$ cat src/rtl/pulse_gen_array.sv
`default_nettype none
// ============================================================================
// Module   : pulse_gen_array
// Purpose  : Multi-channel push-button conditioner: synchroniser, debounce and
//            registered edge / auto-repeat pulses under a shared mode and enable.
// Revision : 1.0  initial release
// ============================================================================
module pulse_gen_array #(
  parameter int N_CH          = 4,
  parameter int SYNC_STAGES   = 2,
  parameter int DEB_CYCLES    = 16,
  parameter int HOLD_CYCLES   = 1000,
  parameter int REPEAT_CYCLES = 250
) (
  input  logic            clk_d,
  input  logic            rst_n,
  input  logic [N_CH-1:0] pb_raw,
  input  logic [1:0]      mode,
  input  logic            en,
  output logic [N_CH-1:0] pb_level,
  output logic [N_CH-1:0] pb_pulse,
  output logic            pb_any
);

  localparam int c_deb_w   = $clog2(DEB_CYCLES + 1);
  localparam int c_rpt_max = (HOLD_CYCLES > REPEAT_CYCLES) ? HOLD_CYCLES : REPEAT_CYCLES;
  localparam int c_rpt_w   = $clog2(c_rpt_max);

  localparam logic [c_deb_w-1:0] c_deb_last  = c_deb_w'(DEB_CYCLES - 1);
  localparam logic [c_deb_w-1:0] c_deb_one   = c_deb_w'(1);
  localparam logic [c_rpt_w-1:0] c_hold_last = c_rpt_w'(HOLD_CYCLES - 1);
  localparam logic [c_rpt_w-1:0] c_rep_last  = c_rpt_w'(REPEAT_CYCLES - 1);
  localparam logic [c_rpt_w-1:0] c_rpt_one   = c_rpt_w'(1);

  localparam logic [1:0] c_mode_rise = 2'b00;
  localparam logic [1:0] c_mode_fall = 2'b01;
  localparam logic [1:0] c_mode_both = 2'b10;

  typedef enum logic [1:0] {
    ST_IDLE   = 2'b00,
    ST_HOLD   = 2'b01,
    ST_REPEAT = 2'b10
  } rpt_state_t;

  logic [1:0] r_mode_q;
  logic       w_mode_chg;

  always_ff @(posedge clk_d or negedge rst_n) begin
    if (!rst_n) r_mode_q <= 2'b00;
    else        r_mode_q <= mode;
  end

  // A mode change drops every channel back to idle and suppresses that cycle's pulse.
  assign w_mode_chg = (mode != r_mode_q);

  for (genvar i = 0; i < N_CH; i++) begin : g_ch
    logic [SYNC_STAGES-1:0] r_sync;
    logic [c_deb_w-1:0]     r_deb_cnt;
    logic [c_deb_w-1:0]     w_deb_cnt_nxt;
    logic                   r_level;
    logic                   w_toggle;
    logic                   w_rise;
    logic                   w_fall;
    rpt_state_t             r_state;
    rpt_state_t             w_state_nxt;
    logic [c_rpt_w-1:0]     r_rpt_cnt;
    logic [c_rpt_w-1:0]     w_rpt_cnt_nxt;
    logic                   r_pulse;
    logic                   w_pulse_nxt;

    always_ff @(posedge clk_d or negedge rst_n) begin
      if (!rst_n) begin
        r_sync    <= '0;
        r_deb_cnt <= '0;
        r_level   <= 1'b0;
      end else begin
        r_sync    <= {r_sync[SYNC_STAGES-2:0], pb_raw[i]};
        r_deb_cnt <= w_deb_cnt_nxt;
        r_level   <= r_level ^ w_toggle;
      end
    end

    always_comb begin
      w_deb_cnt_nxt = '0;
      w_toggle      = 1'b0;
      if (r_sync[SYNC_STAGES-1] != r_level) begin
        if (r_deb_cnt == c_deb_last) w_toggle = 1'b1;
        else                         w_deb_cnt_nxt = r_deb_cnt + c_deb_one;
      end
    end

    assign w_rise = w_toggle & ~r_level;
    assign w_fall = w_toggle &  r_level;

    always_ff @(posedge clk_d or negedge rst_n) begin
      if (!rst_n) begin
        r_state   <= ST_IDLE;
        r_rpt_cnt <= '0;
        r_pulse   <= 1'b0;
      end else begin
        r_state   <= w_state_nxt;
        r_rpt_cnt <= w_rpt_cnt_nxt;
        r_pulse   <= w_pulse_nxt;
      end
    end

    // Defaults return to idle; only an active mode-11 press keeps the FSM alive.
    always_comb begin
      w_state_nxt   = ST_IDLE;
      w_rpt_cnt_nxt = '0;
      w_pulse_nxt   = 1'b0;
      if (en && !w_mode_chg) begin
        case (mode)
          c_mode_rise: w_pulse_nxt = w_rise;
          c_mode_fall: w_pulse_nxt = w_fall;
          c_mode_both: w_pulse_nxt = w_rise | w_fall;
          default: begin
            case (r_state)
              ST_IDLE: begin
                if (w_rise) begin
                  w_pulse_nxt = 1'b1;
                  w_state_nxt = ST_HOLD;
                end
              end
              ST_HOLD: begin
                if (!w_fall) begin
                  if (r_rpt_cnt == c_hold_last) begin
                    w_pulse_nxt = 1'b1;
                    w_state_nxt = ST_REPEAT;
                  end else begin
                    w_state_nxt   = ST_HOLD;
                    w_rpt_cnt_nxt = r_rpt_cnt + c_rpt_one;
                  end
                end
              end
              ST_REPEAT: begin
                if (!w_fall) begin
                  w_state_nxt = ST_REPEAT;
                  if (r_rpt_cnt == c_rep_last) w_pulse_nxt   = 1'b1;
                  else                         w_rpt_cnt_nxt = r_rpt_cnt + c_rpt_one;
                end
              end
              default: ;
            endcase
          end
        endcase
      end
    end

    assign pb_level[i] = r_level;
    assign pb_pulse[i] = r_pulse;
  end

  assign pb_any = |pb_pulse;

endmodule
`default_nettype wire

$ cat config.mk
export PLATFORM = ihp-sg13g2
export DESIGN_NAME = pulse_gen_array
export DESIGN_NICKNAME = d
export VERILOG_FILES = /design/src/rtl/pulse_gen_array.sv
export SDC_FILE = /design/constraint.sdc
export NUM_CORES = 1
export LEC_CHECK = 0
export ABC_AREA = 1
export BUFFER_PORTS_ARGS = -buffer_cell sg13g2_buf_4
export CAP_MARGIN = 5
export CELL_PAD_IN_SITES_DETAIL_PLACEMENT = 0
export CELL_PAD_IN_SITES_GLOBAL_PLACEMENT = 1
export CORE_ASPECT_RATIO = 2
export CORE_MARGIN = 20
export CORE_UTILIZATION = 50
export CTS_BUF_LIST = sg13g2_buf_8
export CTS_CLUSTER_DIAMETER = 50
export DETAILED_ROUTE_END_ITERATION = 8
export GPL_ROUTABILITY_DRIVEN = 0
export GPL_TIMING_DRIVEN = 0
export HOLD_SLACK_MARGIN = 0.06
export PLACE_DENSITY_LB_ADDON = 0.1
export SLEW_MARGIN = 0
export SYNTH_ARGS = -nofsm -noshare
export SYNTH_HDL_FRONTEND = slang
export SYNTH_SLANG_ARGS = --single-unit
$ cat constraint.sdc
create_clock -name clk_d -period 1.8 [get_ports clk_d]
set_clock_uncertainty 0.2 [all_clocks]
set_input_delay 0.09 -clock clk_d [delete_from_list [all_inputs] [get_ports clk_d]]
set_output_delay 0.09 -clock clk_d [all_outputs]
set_load 0.005 [all_outputs]
==> results.yml <==
synth:
  synth.avg_cell_area_um2: 16.1
  ys_seq_elements: 86
  synth_comb_area_leader: "simple AND/OR/NAND/NOR gates"
  ys_seq_area_share_pct: 56.1
  synth_area_leaders: "dfrbpq_1 (56%), nand2_1 (7.0%), nor2_1 (6.6%), xnor2_1 (4.6%), nor3_1 (3.5%)"
  ys_warn_count: 1
  syn_area_um2: 7510
  yosysTopAreaCell: "dfrbpq_1"
  synth.distinct_cells: 28
  muxShareOfSynthArea_pct: 0
  synth-simple-area-share_pct: 28.6
  synth-compound-area-share_pct: 4.49
  syn_inst: 467
  synth-xor-area-share_pct: 6.18
  syn-num-nets: 476
  synth_top_area_share_pct: 56.1
timing:
  setup_viol: 0
  fin_tns_setup_ns: 0
  hold_viol_final: 0
  fmax_mhz: 597
  relSlewSlack_pct: 87.7
  period_share_pct: 93.1
  drv_fanout: 1
  hold_slack_ns: 0.0683
  period_needed_ns: 1.68
  slew_viol_final: 0
  worst_pin_slew_ns: 0.308
  rsz0062_at_grt: "false"
clocking:
  cts_tree: "built"
  clock_latency_ns: 0.23
  path_clk_slew_ns: 0.03
  ctsResizeCount: 0
  cts-root-buf: "buf_8"
  cts_buffers: 17
  htreeDepth: 4
  ctsLongestPathBuffers: 2
  clock-sinks: 86
setup_path:
  crit_arrival_ns: 1.58
  cp_slowest_cell: "dlygate4sd3_1"
  cpMostUsedCell: "nor2_1"
  required_ns: 1.70
  critical_path.startpoint_type: "input pin"
  path_class: "input pin to flip-flop"
  critPathMaxFanout: 8
  cp-end-kind: "flip-flop"
  ff2ff_setup_slack_ns: 0.26
  critPathMaxStageDelay_ns: 0.36
  crit_chain: "dlygate4sd3_1, buf_4, a22oi_1, nand2b_1, nor2_1, buf_2, buf_1, nand2_1, nor2_1"
  regToRegStartpoint: "r_mode_q[0]"
  r2r-end: "g_ch[3].r_rpt_cnt[6]"
  r2r_cells: 8
hold_path:
  hold_depth: 1
  min_from: "g_ch[1].r_deb_cnt[0]"
  hp-class: "flip-flop to flip-flop"
  hold_end: "g_ch[1].r_deb_cnt[0]"
die:
  core_area_um2: 14700
  die-area_um2: 27000
  die_w_um: 127
  start_util_pct: 51.1
  die_h_um: 213
  io_pins: 18
  taps: 0
  std_cell_rows: 45
place:
  port_buffers: 17
  dp_hpwl_um: 8610
  placed_cell_area_um2: 7870
power_and_ir_drop:
  switching_share_pct: 14.2
  share_comb_of_total_power_pct: 2.4
  p_leak_nw: 426
  p_switching_uw: 556
  clkPwrFrac_pct: 30.6
  finalPower_mw: 3.91
  pwr-share-seq_pct: 67.0
  intPower_mw: 3.35
  powerDensity_nw_per_um2: 459
  vdd_drop_max_uv: 3970
finish:
  syn_to_final_growth_pct: 13.3
  drive_gt1_share_pct: 9.48
  utilization_pct: 57.9
  postLayoutCellArea_um2: 8510
  nNetsFinal: 539
  n_antenna_cell: 0
route:
  dr.pass1.iters: 4
  drt-vias-per-instance: 5.68
  wl_um: 11400
  wl_per_cell_um: 21.2
  drt_iter0_markers: 161
  postRouteAntennaNets: 0
  drc_errors: 0
  vias: 3057
grt:
  grt_max_degree: 17
  metal2_usage_pct: 18.9
  grt_util_metal3_pct: 7.89
  grt-ovfl-total: 0
  antenna_found_initial: 0
  busiest_layer: "Metal2"
  grt.total_usage_pct: 6.38
  use_metal4_pct: 0.0698
  grt_pass1_wl_um: 18900
  grt_pass1_vias: 3126
run:
  max_cap_violations: 0
run_status:
  status: "finished with violations"
  failed_checks: "fanout limit"
[cells by family (layout without fill, tap and decap cells)]
logic type,count (synthesis),after routing
and+or+nand+nor,254,254
DFF,86,86
AOI/OAI and AO/OA,37,37
buffers and inverters,58,129
xor gates and xnor gates,32,32
[layout by cell type, fill, tap and decap left out]
cell / n
a21oi_1: 26
a22oi_1: 1
and2_1: 1
and3_1: 1
and3_2: 1
buf_1: 26
buf_2: 3
buf_4: 17
buf_8: 17
dfrbpq_1: 86
dlygate4sd3_1: 11
inv_1: 55
nand2_1: 72
nand2_2: 2
nand2b_1: 9
nand3_1: 27
nand3b_1: 8
nand4_1: 2
nor2_1: 68
nor2_2: 4
nor2b_1: 17
nor2b_2: 4
nor3_1: 29
nor3_2: 2
nor4_1: 2
nor4_2: 1
o21ai_1: 10
or2_1: 3
or4_1: 1
xnor2_1: 24
xor2_1: 8
[cells in the mapped netlist (all sizes together)]
cell / instances
dfrbpq: 86
nand2: 74
nor2: 72
inv: 45
nor3: 31
nand3: 27
a21oi: 26
xnor2: 24
nor2b: 21
buf: 13
o21ai: 10
nand2b: 9
nand3b: 8
xor2: 8
nor4: 3
or2: 3
and3: 2
nand4: 2
a22oi: 1
and2: 1
or4: 1
[critical path: cells and delay by family]
kind	cells	cell delay, ns
AO/OA/AOI/OAI	1	0.11
buffers and inverters	4	0.80
AND/OR/NAND/NOR	4	0.56
[cell type report]
cell class	instances	area, µm²
flip-flops and latches	86	4210
inverters	45	245
multi-input cells	323	2950
clock inverters	10	54.4
fillers	805	6190
repair buffers	44	543
clock buffers	17	401
plain buffers	13	99.8
[worst max path at each step]
stage                          from  cells past startpoint                    to  slack, ns
floorplan           g_ch[1].r_level                      8  g_ch[1].r_rpt_cnt[5]       0.56
global placement    g_ch[1].r_level                      8  g_ch[1].r_rpt_cnt[5]       0.33
detailed placement      r_mode_q[0]                      8  g_ch[3].r_rpt_cnt[3]       0.25
CTS                         mode[0]                      9  g_ch[3].r_rpt_cnt[6]       0.10
global route                mode[0]                      9  g_ch[3].r_rpt_cnt[3]       0.03
finish                      mode[0]                      9  g_ch[3].r_rpt_cnt[6]       0.12
[registers in the layout (all words and copies together), names as in the netlist]
name and cells:
g_ch.r_rpt_cnt 40, g_ch.r_deb_cnt 20, g_ch.r_state 8, g_ch.r_sync 8
g_ch.r_level 4, g_ch.r_pulse 4, r_mode_q 2
[stage by stage]
step | cells | setup slack [ns]
floorplan | 467 | 0.557
global placement | 484 | 0.325
detailed placement | 500 | 0.250
CTS | 538 | 0.104
global route | 538 | 0.0267
finish | 538 | 0.124
[repair_timing]
item,4_1_cts,5_1_grt
setup buffers,0,0
endpoints found under the hold margin,22,0
hold buffers,11,0
[routing by layer]
layer | up-vias | wire [µm]
Metal5 | - | 0
Metal1 | 1697 | -
Metal3 | 31 | 3990
Metal4 | 0 | 186
Metal2 | 1329 | 7240
[power by group through the flow]
stage,logic (mW),clock network (mW),registers [mW]
floorplan,0.0284,0,2.64
global placement,0.0700,0,2.64
detailed placement,0.0806,0,2.64
CTS,0.0954,1.23,2.62
global route,0.105,1.30,2.62
finish,0.0934,1.20,2.62
Note: power is estimated with default switching activity, not from simulation.
